===== config.mk =====
export PLATFORM = asap7
export DESIGN_NAME = fwd_hazard_scoreboard_flat
export DESIGN_NICKNAME = d
export VERILOG_FILES = /design/src/rtl/fwd_hazard_if.sv /design/src/rtl/fwd_hazard_scoreboard.sv /design/src/flat_wrapper.sv
export SDC_FILE = /design/constraint.sdc
export NUM_CORES = 1
export LEC_CHECK = 0
export BUFFER_PORTS_ARGS = -buffer_cell BUFx4_ASAP7_75t_R
export CORE_AREA = 0.8 0.8 8.9 9.1
export CORNER = WC
export CTS_BUF_LIST = BUFx2_ASAP7_75t_R
export CTS_CLUSTER_DIAMETER = 15
export DETAILED_ROUTE_END_ITERATION = 8
export DIE_AREA = 0 0 9.7 9.9
export HOLD_SLACK_MARGIN = 2.0
export PLACE_DENSITY = 0.9
export SLEW_MARGIN = 20
export SYNTH_ARGS = -nofsm -noshare
export SYNTH_HDL_FRONTEND = slang
export SYNTH_SLANG_ARGS = --single-unit

===== constraint.sdc =====
# times in ps, capacitances in fF
create_clock -name clk -period 560 [get_ports clk]
set_input_delay 56 -clock clk [delete_from_list [all_inputs] [get_ports clk]]
set_output_delay 56 -clock clk [all_outputs]
set_load 1 [all_outputs]

===== src/rtl/fwd_hazard_if.sv =====
// Issue-side bundle for the forwarding/hazard scoreboard.
// The pipeline control drives the master side; the scoreboard is the slave.
interface fwd_hazard_if #(
  parameter int NUM_RD = 2,
  parameter int DEPTH  = 3,
  parameter int REG_AW = 5,
  parameter int CNT_W  = 16,
  parameter int SEL_W  = $clog2(DEPTH+1)
);
  logic                      advance;
  logic                      flush;
  logic                      issue_valid;
  logic                      issue_wen;
  logic [REG_AW-1:0]         issue_dst;
  logic [SEL_W-1:0]          issue_lat;
  logic [NUM_RD-1:0]         rd_valid;
  logic [NUM_RD*REG_AW-1:0]  rd_addr;
  logic [NUM_RD*SEL_W-1:0]   fwd_sel;
  logic                      stall;
  logic [CNT_W-1:0]          stall_cnt;

  modport master (
    output advance, flush, issue_valid, issue_wen, issue_dst, issue_lat,
           rd_valid, rd_addr,
    input  fwd_sel, stall, stall_cnt
  );
  modport slave (
    input  advance, flush, issue_valid, issue_wen, issue_dst, issue_lat,
           rd_valid, rd_addr,
    output fwd_sel, stall, stall_cnt
  );
endinterface


===== src/rtl/fwd_hazard_scoreboard.sv =====
// In-flight write tracker: resolves each source operand to a forwarding
// slot or a RAW stall, from a DEPTH-slot shift register of producers.

module fwd_port_resolve #(
  parameter int DEPTH  = 3,
  parameter int REG_AW = 5,
  parameter int SEL_W  = 2
) (
  input  logic                          rd_valid,
  input  logic [REG_AW-1:0]             rd_addr,
  input  logic [DEPTH-1:0]              live,
  input  logic [DEPTH-1:0][REG_AW-1:0]  dst,
  input  logic [DEPTH-1:0][SEL_W-1:0]   lat,
  output logic [SEL_W-1:0]              sel,
  output logic                          req
);
  // Scan oldest to youngest so the youngest match has the last word.
  always_comb begin
    sel = '0;
    req = 1'b0;
    for (int k = DEPTH-1; k >= 0; k--) begin
      if (rd_valid && rd_addr != '0 && live[k] && dst[k] == rd_addr) begin
        if (SEL_W'(k+1) >= lat[k]) begin
          sel = SEL_W'(k+1);
          req = 1'b0;
        end else begin
          sel = '0;
          req = 1'b1;
        end
      end
    end
  end
endmodule

module fwd_hazard_scoreboard #(
  parameter int NUM_RD = 2,
  parameter int DEPTH  = 3,
  parameter int REG_AW = 5,
  parameter int CNT_W  = 16,
  parameter int SEL_W  = $clog2(DEPTH+1)
) (
  input  logic          clk,
  input  logic          rst_n,
  fwd_hazard_if.slave   bus
);
  logic [DEPTH-1:0]              vld_pipe_q, vld_pipe_d;
  logic [DEPTH-1:0][REG_AW-1:0]  dst_q, dst_d;
  logic [DEPTH-1:0][SEL_W-1:0]   lat_q, lat_d;
  logic [CNT_W-1:0]              cnt_q, cnt_d;

  logic [DEPTH-1:0]              live;
  logic [NUM_RD-1:0][REG_AW-1:0] rd_addr;
  logic [NUM_RD-1:0][SEL_W-1:0]  sel;
  logic [NUM_RD-1:0]             req;
  logic [SEL_W-1:0]              lat_in;
  logic                          stall, accept;

  assign rd_addr = bus.rd_addr;

  // Slot valid already folds in wen; dst==0 is filtered here.
  always_comb begin
    live = '0;
    for (int k = 0; k < DEPTH; k++)
      live[k] = vld_pipe_q[k] && (dst_q[k] != '0);
  end

  for (genvar i = 0; i < NUM_RD; i++) begin : g_port
    fwd_port_resolve #(.DEPTH(DEPTH), .REG_AW(REG_AW), .SEL_W(SEL_W)) u_res (
      .rd_valid (bus.rd_valid[i]),
      .rd_addr  (rd_addr[i]),
      .live     (live),
      .dst      (dst_q),
      .lat      (lat_q),
      .sel      (sel[i]),
      .req      (req[i])
    );
  end

  assign stall         = bus.issue_valid && (|req);
  assign accept        = bus.issue_valid && bus.advance && !stall && !bus.flush;
  assign bus.stall     = stall;
  assign bus.fwd_sel   = sel;
  assign bus.stall_cnt = cnt_q;

  always_comb begin
    lat_in = bus.issue_lat;
    if (bus.issue_lat == '0)                lat_in = SEL_W'(1);
    else if (bus.issue_lat > SEL_W'(DEPTH)) lat_in = SEL_W'(DEPTH);
  end

  always_comb begin
    vld_pipe_d = vld_pipe_q;
    dst_d      = dst_q;
    lat_d      = lat_q;
    if (!bus.advance) begin
      if (bus.flush) vld_pipe_d[0] = 1'b0;
    end else begin
      for (int k = DEPTH-1; k >= 1; k--) begin
        // The squashed slot0 entry would land in slot1 on a flushing shift.
        vld_pipe_d[k] = (bus.flush && k == 1) ? 1'b0 : vld_pipe_q[k-1];
        dst_d[k]      = dst_q[k-1];
        lat_d[k]      = lat_q[k-1];
      end
      vld_pipe_d[0] = accept && bus.issue_wen;
      dst_d[0]      = bus.issue_dst;
      lat_d[0]      = lat_in;
    end
  end

  always_comb begin
    cnt_d = cnt_q;
    if (stall && bus.advance && cnt_q != '1) cnt_d = cnt_q + CNT_W'(1);
  end

  always_ff @(posedge clk or negedge rst_n) begin
    if (!rst_n) begin
      vld_pipe_q <= '0;
      dst_q      <= '0;
      lat_q      <= '0;
      cnt_q      <= '0;
    end else begin
      vld_pipe_q <= vld_pipe_d;
      dst_q      <= dst_d;
      lat_q      <= lat_d;
      cnt_q      <= cnt_d;
    end
  end
endmodule


===== src/flat_wrapper.sv =====
// flat-port wrapper written by rule: the top's interface ports become plain ports
module fwd_hazard_scoreboard_flat 
#(
  parameter int NUM_RD = 2,
  parameter int DEPTH  = 3,
  parameter int REG_AW = 5,
  parameter int CNT_W  = 16,
  parameter int SEL_W  = $clog2(DEPTH+1)
)
  (clk, rst_n, bus_advance, bus_flush, bus_issue_valid, bus_issue_wen, bus_issue_dst, bus_issue_lat, bus_rd_valid, bus_rd_addr, bus_fwd_sel, bus_stall, bus_stall_cnt);
  fwd_hazard_if #(.NUM_RD(NUM_RD), .DEPTH(DEPTH), .REG_AW(REG_AW), .CNT_W(CNT_W), .SEL_W(SEL_W)) bus_i ();
  input  logic clk;
  input  logic rst_n;
  input wire logic [$bits(bus_i.advance)-1:0] bus_advance;
  input wire logic [$bits(bus_i.flush)-1:0] bus_flush;
  input wire logic [$bits(bus_i.issue_valid)-1:0] bus_issue_valid;
  input wire logic [$bits(bus_i.issue_wen)-1:0] bus_issue_wen;
  input wire logic [$bits(bus_i.issue_dst)-1:0] bus_issue_dst;
  input wire logic [$bits(bus_i.issue_lat)-1:0] bus_issue_lat;
  input wire logic [$bits(bus_i.rd_valid)-1:0] bus_rd_valid;
  input wire logic [$bits(bus_i.rd_addr)-1:0] bus_rd_addr;
  output wire logic [$bits(bus_i.fwd_sel)-1:0] bus_fwd_sel;
  output wire logic [$bits(bus_i.stall)-1:0] bus_stall;
  output wire logic [$bits(bus_i.stall_cnt)-1:0] bus_stall_cnt;
  assign bus_i.advance = bus_advance;
  assign bus_i.flush = bus_flush;
  assign bus_i.issue_valid = bus_issue_valid;
  assign bus_i.issue_wen = bus_issue_wen;
  assign bus_i.issue_dst = bus_issue_dst;
  assign bus_i.issue_lat = bus_issue_lat;
  assign bus_i.rd_valid = bus_rd_valid;
  assign bus_i.rd_addr = bus_rd_addr;
  assign bus_fwd_sel = bus_i.fwd_sel;
  assign bus_stall = bus_i.stall;
  assign bus_stall_cnt = bus_i.stall_cnt;
  fwd_hazard_scoreboard #(.NUM_RD(NUM_RD), .DEPTH(DEPTH), .REG_AW(REG_AW), .CNT_W(CNT_W), .SEL_W(SEL_W)) u_core (.clk(clk), .rst_n(rst_n), .bus(bus_i));
endmodule

==> flow_results.xml, run 1 <==
<?xml version="1.0" encoding="UTF-8"?>
<metrics>
  <group name="logic_synthesis">
    <metric name="netlist-cell-type-count" unit="">24</metric>
    <metric name="netlist_top_cells_area" unit="">DFFASRHQNx1_ASAP7_75t_R, XNOR2x1_ASAP7_75t_R, XNOR2x2_ASAP7_75t_R</metric>
    <metric name="synth_comb_area_leader" unit="">simple AND/OR/NAND/NOR gates</metric>
    <metric name="synth-warning-count" unit="">1</metric>
    <metric name="netlist_area" unit="sq um">33.8</metric>
    <metric name="synthesis.area_per_instance" unit="sq um">0.154</metric>
    <metric name="synth_adder_area_share" unit="%">0</metric>
    <metric name="synthesis.instances" unit="">220</metric>
    <metric name="netlist.area_leader.share" unit="%">42.6</metric>
    <metric name="area_share_of_and_or_nand_nor_cells_after_synthesis" unit="%">22.0</metric>
    <metric name="ys_seq_elements" unit="">38</metric>
    <metric name="synth.largest_area_cell" unit="">DFFASRHQNx1_ASAP7_75t_R</metric>
    <metric name="synth_xor_area_share" unit="%">19.6</metric>
    <metric name="synth-compound-area-share" unit="%">11.7</metric>
    <metric name="synth_sequential_area_ratio" unit="%">42.6</metric>
  </group>
  <group name="timing">
    <metric name="slew_violations" unit="">0</metric>
    <metric name="fmaxAchievable" unit="MHz">1680</metric>
    <metric name="final.hold.worst_slack" unit="ps">6.06</metric>
    <metric name="tightestPinTransition" unit="ps">136</metric>
    <metric name="hold_violations" unit="">0</metric>
    <metric name="fin_crit_period" unit="ps">595</metric>
    <metric name="layout_setup_ws" unit="ps">-34.8</metric>
    <metric name="unrepaired_setup_endpoints_after_global_routing" unit="">yes</metric>
    <metric name="setup_viol_count_final" unit="">11</metric>
    <metric name="timing.final.crit_share" unit="%">106</metric>
    <metric name="skew" unit="ps">8.32</metric>
    <metric name="slew_headroom" unit="%">57.7</metric>
  </group>
  <group name="detailed_routing">
    <metric name="drt-pass1-iter-count" unit="">4</metric>
    <metric name="m2_length" unit="microns">229</metric>
    <metric name="dr_total_vias" unit="">2501</metric>
    <metric name="avgRoutedWirePerCell" unit="microns">1.64</metric>
    <metric name="routed.top_layer" unit="">M5</metric>
    <metric name="drtIter0Drc" unit="">21</metric>
    <metric name="route.detailed.drc" unit="">0</metric>
    <metric name="antenna_violating_nets_left" unit="">0</metric>
    <metric name="dr_wl_m4" unit="microns">74</metric>
    <metric name="avgViaCountPerCell" unit="">6.14</metric>
    <metric name="route.final.wire_length" unit="microns">669</metric>
    <metric name="route.m3.wl" unit="microns">338</metric>
  </group>
  <group name="finish">
    <metric name="final_core_area_utilization" unit="%">70.1</metric>
    <metric name="filler_cell_count" unit="">314</metric>
    <metric name="design_area" unit="sq um">45.7</metric>
    <metric name="post_route_cells_drive_above_1_share" unit="%">42.9</metric>
    <metric name="diodes" unit="">0</metric>
    <metric name="number_of_nets_in_the_final_layout" unit="">371</metric>
    <metric name="synthToLayoutAreaGrowth" unit="%">35.3</metric>
  </group>
  <group name="setup_path">
    <metric name="startpoint_type" unit="">flip-flop</metric>
    <metric name="crit_fanout" unit="">3</metric>
    <metric name="rrSetupSlack" unit="ps">-14</metric>
    <metric name="setup.worst_path.class" unit="">reg -&gt; out</metric>
    <metric name="worst_ep_arrival_time" unit="ps">539</metric>
    <metric name="reg2reg_from" unit="">u_core.dst_q[0]</metric>
    <metric name="timing.reg2reg.worst_path_depth" unit="">9</metric>
    <metric name="endpoint_kind" unit="">output pin</metric>
    <metric name="r2r_end" unit="">u_core.bus.stall_cnt[11]</metric>
    <metric name="crit_required" unit="ps">504</metric>
  </group>
  <group name="outcome">
    <metric name="run_status" unit="">finished, violations left</metric>
    <metric name="failed_checks" unit="">setup timing</metric>
  </group>
  <group name="pwr">
    <metric name="overall_power_after_layout" unit="mW">0.124</metric>
    <metric name="p_leak" unit="nW">534</metric>
    <metric name="peakVddDrop" unit="mV">0.921</metric>
    <metric name="pwr_density_cell" unit="nW/um^2">2710</metric>
  </group>
  <group name="placed_design">
    <metric name="detailedPlacementHpwl" unit="microns">509</metric>
    <metric name="buffer_ports.inserted" unit="">45</metric>
    <metric name="gp_routability_congestion" unit="">0.600</metric>
    <metric name="placedInstanceArea" unit="sq um">42.8</metric>
  </group>
  <group name="floorplan">
    <metric name="die_width" unit="microns">9.70</metric>
    <metric name="floorplan.die.height" unit="microns">9.90</metric>
    <metric name="die-area" unit="sq um">96.0</metric>
    <metric name="core_area" unit="sq um">65.2</metric>
    <metric name="num_io_pins" unit="">46</metric>
    <metric name="starting_density_of_the_core" unit="%">51.8</metric>
    <metric name="rows" unit="">30</metric>
  </group>
  <group name="clock_tree">
    <metric name="clk_transition_reported_paths" unit="ps">61</metric>
    <metric name="ctsLongestPathBuffers" unit="">2</metric>
    <metric name="htree_num_levels" unit="">2</metric>
    <metric name="cts_inserted_buffers" unit="">5</metric>
    <metric name="cts-root-buf" unit="">BUFx2_ASAP7_75t_R</metric>
    <metric name="cts.sink_count" unit="">38</metric>
    <metric name="clk-insertion-delay-late" unit="ps">83</metric>
    <metric name="tritoncts_clock_tree" unit="">done</metric>
  </group>
  <group name="global_routing">
    <metric name="grt_first_pass_wirelength" unit="microns">1080</metric>
    <metric name="maximum_number_of_pins_on_one_net_before_global_route_repair" unit="">39</metric>
    <metric name="grt_pass1_vias" unit="">2416</metric>
    <metric name="groute.usage.overall" unit="%">8.65</metric>
    <metric name="grt.overflow.total" unit="">0</metric>
  </group>
  <group name="job">
    <metric name="drv_cap" unit="">0</metric>
  </group>
  <group name="hold_path">
    <metric name="hold_path.class" unit="">in -&gt; async</metric>
  </group>
</metrics>
## cell usage in the layout, fill, tap and decap left out, drive strengths merged
| master | instances |
|---|---|
| AND5 | 4 |
| OR4 | 6 |
| NOR2 | 13 |
| OA21 | 3 |
| AOI21 | 11 |
| INV | 23 |
| NAND2 | 7 |
| XNOR2 | 30 |
| AND3 | 2 |
| AOI22 | 1 |
| XOR2 | 10 |
| OR2 | 3 |
| OA22 | 3 |
| TIEHI | 38 |
| AND2 | 19 |
| AO21 | 14 |
| BUF | 91 |
| DFFASRHQN | 38 |
| OR3 | 12 |
| OR5 | 9 |
| OAI21 | 6 |
| AND4 | 4 |
## Yosys cell counts
| library cell | n |
|---|---|
| DFFASRHQNx1_ASAP7_75t_R | 38 |
| INVx1_ASAP7_75t_R | 20 |
| AND2x2_ASAP7_75t_R | 19 |
| XNOR2x1_ASAP7_75t_R | 15 |
| XNOR2x2_ASAP7_75t_R | 15 |
| AO21x1_ASAP7_75t_R | 14 |
| NOR2x1_ASAP7_75t_R | 13 |
| OR3x1_ASAP7_75t_R | 12 |
| AOI21x1_ASAP7_75t_R | 11 |
| XOR2x2_ASAP7_75t_R | 10 |
| OR5x1_ASAP7_75t_R | 9 |
| NAND2x1_ASAP7_75t_R | 7 |
| OAI21x1_ASAP7_75t_R | 6 |
| OR4x1_ASAP7_75t_R | 6 |
| AND4x1_ASAP7_75t_R | 4 |
| AND5x1_ASAP7_75t_R | 4 |
| BUFx2_ASAP7_75t_R | 4 |
| OA21x2_ASAP7_75t_R | 3 |
| OR2x2_ASAP7_75t_R | 3 |
| AND3x1_ASAP7_75t_R | 2 |
| OA22x2_ASAP7_75t_R | 2 |
| AOI22x1_ASAP7_75t_R | 1 |
| BUFx6f_ASAP7_75t_R | 1 |
| TIEHIx1_ASAP7_75t_R | 1 |
## registers in the layout (all words and copies together), names as in the netlist
register              cells
u_core.vld_pipe_q         3
u_core.dst_q             15
u_core.bus.stall_cnt     16
u_core.lat_q              4
## repair_timing
action | in CTS | in global routing
resized for setup | 16 | 3
setup buffers | 10 | 4
hold buffers | 2 | 5
pin swaps | 17 | 17
endpoints found under the setup margin | 10 | 20
hold endpoints to repair | 39 | 5
gates cloned | 0 | 1
## where the power goes
| group | total (mW) | internal (mW) | leakage, nW | switching (mW) |
|---|---|---|---|---|
| registers | 0.0555 | 0.0506 | 88.8 | 0.00481 |
| clock network | 0.0323 | 0.00947 | 8.60 | 0.0228 |
| logic | 0.0359 | 0.0206 | 436 | 0.0148 |
| total | 0.124 | 0.0807 | 534 | 0.0424 |
## worst max-delay path, cell delays in order, from the launching register on
cell	delay (ps)
DFFASRHQNx1_ASAP7_75t_R	127
XNOR2x1_ASAP7_75t_R	44
OR5x1_ASAP7_75t_R	74
OR4x1_ASAP7_75t_R	68
AO21x1_ASAP7_75t_R	42
BUFx3_ASAP7_75t_R	30
OAI21x1_ASAP7_75t_R	13
AND2x2_ASAP7_75t_R	35
BUFx6f_ASAP7_75t_R	23
## worst max-delay path by stage
| stage | from | endpoint | slack, ps | depth (start not counted) |
|---|---|---|---|---|
| floorplan | u_core.dst_q[4] | u_core.bus.stall_cnt[2] | 0.8 | 8 |
| global placement | u_core.dst_q[1] | u_core.bus.stall_cnt[7] | 12 | 7 |
| detailed placement | u_core.dst_q[1] | u_core.bus.stall_cnt[10] | -0.3 | 7 |
| CTS | u_core.dst_q[0] | bus_stall | -40 | 8 |
| global route | u_core.dst_q[0] | bus_stall | -55 | 8 |
| finish | u_core.dst_q[0] | bus_stall | -35 | 8 |
## kinds of logic (layout without fill, tap and decap cells)
| logic type | count (synthesis) | count (layout) |
|---|---|---|
| simple gates | 79 | 79 |
| xor+xnor | 40 | 40 |
| flops | 38 | 38 |
| compound gates | 37 | 38 |
| buf+inv | 25 | 114 |
| other cells | 1 | 38 |
## per-layer routing
metal,global-route usage (%),vias to the layer above
M7,0,-
M6,0,0
M5,3.38,0
M4,2.07,32
M3,17.6,184
M2,19.2,1342
M1,-,943
## through the flow
step,setup WS (ps),std cells,TNS (ps)
finish,-34.8,407,-146
global route,-54.6,407,-390
detailed placement,-0.325,377,-0.325
CTS,-40.1,396,-325
floorplan,0.764,257,0
global placement,11.5,377,0
## area by class of cell
| class | instances | area (sq um) | area share, % |
|---|---|---|---|
| clock buffer | 5 | 0.365 | 0.798 |
| clock inverter | 3 | 0.248 | 0.542 |
| inverter | 20 | 0.875 | 1.91 |
| multi-input combinational | 157 | 18.4 | 40.2 |
| sequential | 38 | 14.4 | 31.5 |
| tap | 60 | 1.75 | 3.83 |
| tie | 38 | 1.66 | 3.64 |
| timing repair buffer | 86 | 8.03 | 17.6 |
Power figures use the tool's default switching activity.
==> run 2, diff against run 1 <==
Settings changed: CTS_CLUSTER_SIZE set to 16, SKIP_CTS_REPAIR_TIMING set to 1.
==> flow_results.xml, run 2 (synthesized netlist as in run 1, its figures left out) <==
<?xml version="1.0" encoding="UTF-8"?>
<metrics>
  <group name="outcome">
    <metric name="run_status" unit="">finished, violations left</metric>
    <metric name="failed_checks" unit="">setup timing</metric>
  </group>
  <group name="timing">
    <metric name="fin_crit_period" unit="ps">607</metric>
    <metric name="timing.final.crit_share" unit="%">108</metric>
    <metric name="fmaxAchievable" unit="MHz">1650</metric>
    <metric name="hold_violations" unit="">0</metric>
    <metric name="slew_headroom" unit="%">56.9</metric>
    <metric name="final.setup.tns" unit="ps">-174</metric>
    <metric name="layout_setup_ws" unit="ps">-47.1</metric>
    <metric name="skew" unit="ps">8.88</metric>
    <metric name="unrepaired_setup_endpoints_after_global_routing" unit="">yes</metric>
    <metric name="tightestPinTransition" unit="ps">138</metric>
    <metric name="setup_viol_count_final" unit="">11</metric>
    <metric name="slew_violations" unit="">0</metric>
  </group>
  <group name="pwr">
    <metric name="overall_power_after_layout" unit="mW">0.123</metric>
    <metric name="peakVddDrop" unit="mV">0.894</metric>
    <metric name="p_leak" unit="nW">521</metric>
    <metric name="pwr_density_cell" unit="nW/um^2">2720</metric>
  </group>
  <group name="global_routing">
    <metric name="grt.overflow.total" unit="">0</metric>
    <metric name="grt.m3_usage" unit="%">17.0</metric>
    <metric name="global_route.peak_usage_layer" unit="">M2</metric>
    <metric name="grt_pass1_vias" unit="">2344</metric>
    <metric name="global_route.usage.m4" unit="%">2.03</metric>
    <metric name="m2_grt_util" unit="%">18.7</metric>
    <metric name="grt_first_pass_wirelength" unit="microns">1050</metric>
    <metric name="groute.usage.overall" unit="%">8.41</metric>
    <metric name="maximum_number_of_pins_on_one_net_before_global_route_repair" unit="">39</metric>
  </group>
  <group name="setup_path">
    <metric name="worst_ep_arrival_time" unit="ps">551</metric>
    <metric name="startpoint_type" unit="">flip-flop</metric>
    <metric name="crit_slowest_cell" unit="">DFFASRHQNx1_ASAP7_75t_R</metric>
    <metric name="cp_top_family" unit="">simple AND/OR/NAND/NOR gates</metric>
    <metric name="crit_required" unit="ps">504</metric>
    <metric name="path_cells" unit="">XNOR2x1 &gt; OR5x1 &gt; OR4x1 &gt; AO21x1 &gt; BUFx3 &gt; OAI21x1 &gt; AND2x2 &gt; BUFx6f</metric>
    <metric name="endpoint_kind" unit="">output pin</metric>
    <metric name="crit_fanout" unit="">4</metric>
    <metric name="setup.worst_path.class" unit="">reg -&gt; out</metric>
    <metric name="critPathBufInv" unit="">2</metric>
    <metric name="worst_path_largest_cell_delay" unit="ps">127</metric>
    <metric name="rrSetupSlack" unit="ps">-23</metric>
  </group>
  <group name="detailed_routing">
    <metric name="route.detailed.drc" unit="">0</metric>
    <metric name="route.final.wire_length" unit="microns">659</metric>
    <metric name="avgViaCountPerCell" unit="">6.13</metric>
    <metric name="avgRoutedWirePerCell" unit="microns">1.65</metric>
    <metric name="drt-pass1-iter-count" unit="">4</metric>
    <metric name="drtIter0Drc" unit="">29</metric>
    <metric name="dr_total_vias" unit="">2453</metric>
    <metric name="antenna_violating_nets_left" unit="">0</metric>
  </group>
  <group name="finish">
    <metric name="number_of_nets_in_the_final_layout" unit="">364</metric>
    <metric name="diodes" unit="">0</metric>
    <metric name="final_cells" unit="">400</metric>
    <metric name="post_route_cells_drive_above_1_share" unit="%">42.4</metric>
    <metric name="synthToLayoutAreaGrowth" unit="%">33.4</metric>
    <metric name="mostFrequentLayoutCell" unit="">BUFx4_ASAP7_75t_R</metric>
    <metric name="final_core_area_utilization" unit="%">69.1</metric>
    <metric name="layout_common_cells" unit="">BUFx4_ASAP7_75t_R, DFFASRHQNx1_ASAP7_75t_R, TIEHIx1_ASAP7_75t_R</metric>
    <metric name="largest_register_ff_count" unit="">16</metric>
  </group>
  <group name="placed_design">
    <metric name="placement.setup.worst_slack" unit="ps">-0.325</metric>
    <metric name="detailedPlacementHpwl" unit="microns">509</metric>
    <metric name="placed_cells_incl_taps" unit="">377</metric>
    <metric name="buffer_ports.inserted" unit="">45</metric>
    <metric name="gp_routability_congestion" unit="">0.600</metric>
  </group>
  <group name="floorplan">
    <metric name="rows" unit="">30</metric>
    <metric name="die-area" unit="sq um">96.0</metric>
    <metric name="core_area" unit="sq um">65.2</metric>
    <metric name="die_width" unit="microns">9.70</metric>
    <metric name="floorplan.die.height" unit="microns">9.90</metric>
    <metric name="num_io_pins" unit="">46</metric>
    <metric name="starting_density_of_the_core" unit="%">51.8</metric>
  </group>
  <group name="job">
    <metric name="drv_cap" unit="">0</metric>
  </group>
  <group name="clock_tree">
    <metric name="cts_inserted_buffers" unit="">5</metric>
    <metric name="tritoncts_clock_tree" unit="">done</metric>
    <metric name="clk_transition_reported_paths" unit="ps">58</metric>
    <metric name="cts-root-buf" unit="">BUFx2_ASAP7_75t_R</metric>
    <metric name="htree_num_levels" unit="">2</metric>
    <metric name="cts.sink_count" unit="">38</metric>
    <metric name="clk-insertion-delay-late" unit="ps">83</metric>
    <metric name="ctsLongestPathBuffers" unit="">2</metric>
  </group>
  <group name="hold_path">
    <metric name="hold_path.class" unit="">in -&gt; reg</metric>
  </group>
</metrics>
==> run 2: cell types whose count changed in the layout (fill, tap and decap cells not counted), sizes merged <==
cell	delta
BUF	-7
==> run 2: per-stage QoR <==
stage               instance area, sq um  hold WS [ps]
finish                              45.1          7.56
global route                        45.1          5.15
CTS                                 43.4         -15.7
detailed placement                  42.8          83.0
global placement                    42.8          82.0
floorplan                           35.4          27.8
==> run 2: layout make-up <==
| type | instances | area [sq um] |
|---|---|---|
| Timing Repair Buffer | 79 | 7.33 |
| Tie cell | 38 | 1.66 |
| Fill cell | 324 | 20.1 |
| Tap cell | 60 | 1.75 |
| Multi-Input combinational cell | 157 | 18.4 |
| Sequential cell | 38 | 14.4 |
| Clock inverter | 3 | 0.248 |
| Clock buffer | 5 | 0.365 |
| Inverter | 20 | 0.889 |
==> run 2: final timing paths <==
path | from | endpoint | cells after the start
worst min register to register | u_core.vld_pipe_q[2] | u_core.vld_pipe_q[2] | 1
min in group asynchronous | rst_n | u_core.bus.stall_cnt[6] | 2
worst max register to register | u_core.dst_q[0] | u_core.bus.stall_cnt[10] | 8
max in group asynchronous | rst_n | u_core.dst_q[8] | 2
worst min-delay path | bus_flush | u_core.vld_pipe_q[0] | 3
worst max-delay path | u_core.dst_q[0] | bus_stall | 8
==> run 2: power breakdown <==
group | total, mW | internal, mW | leakage (nW) | switching, mW
Combinational | 0.0349 | 0.0200 | 424 | 0.0145
Clock | 0.0321 | 0.00946 | 8.60 | 0.0226
Sequential | 0.0556 | 0.0506 | 88.8 | 0.00492
Total | 0.123 | 0.0801 | 521 | 0.0420
==> run 2: tightest hold or removal path, stage by stage <==
cell	delay [ps]
BUFx2_ASAP7_75t_R	19
BUFx4_ASAP7_75t_R	32
NOR2x1_ASAP7_75t_R	15
==> run 2: per-layer routing <==
metal	wire [microns]	vias up
M1	-	925
M2	228	1301
M3	329	191
M4	73	36
M5	28	0
M6	0	0
M7	0	-
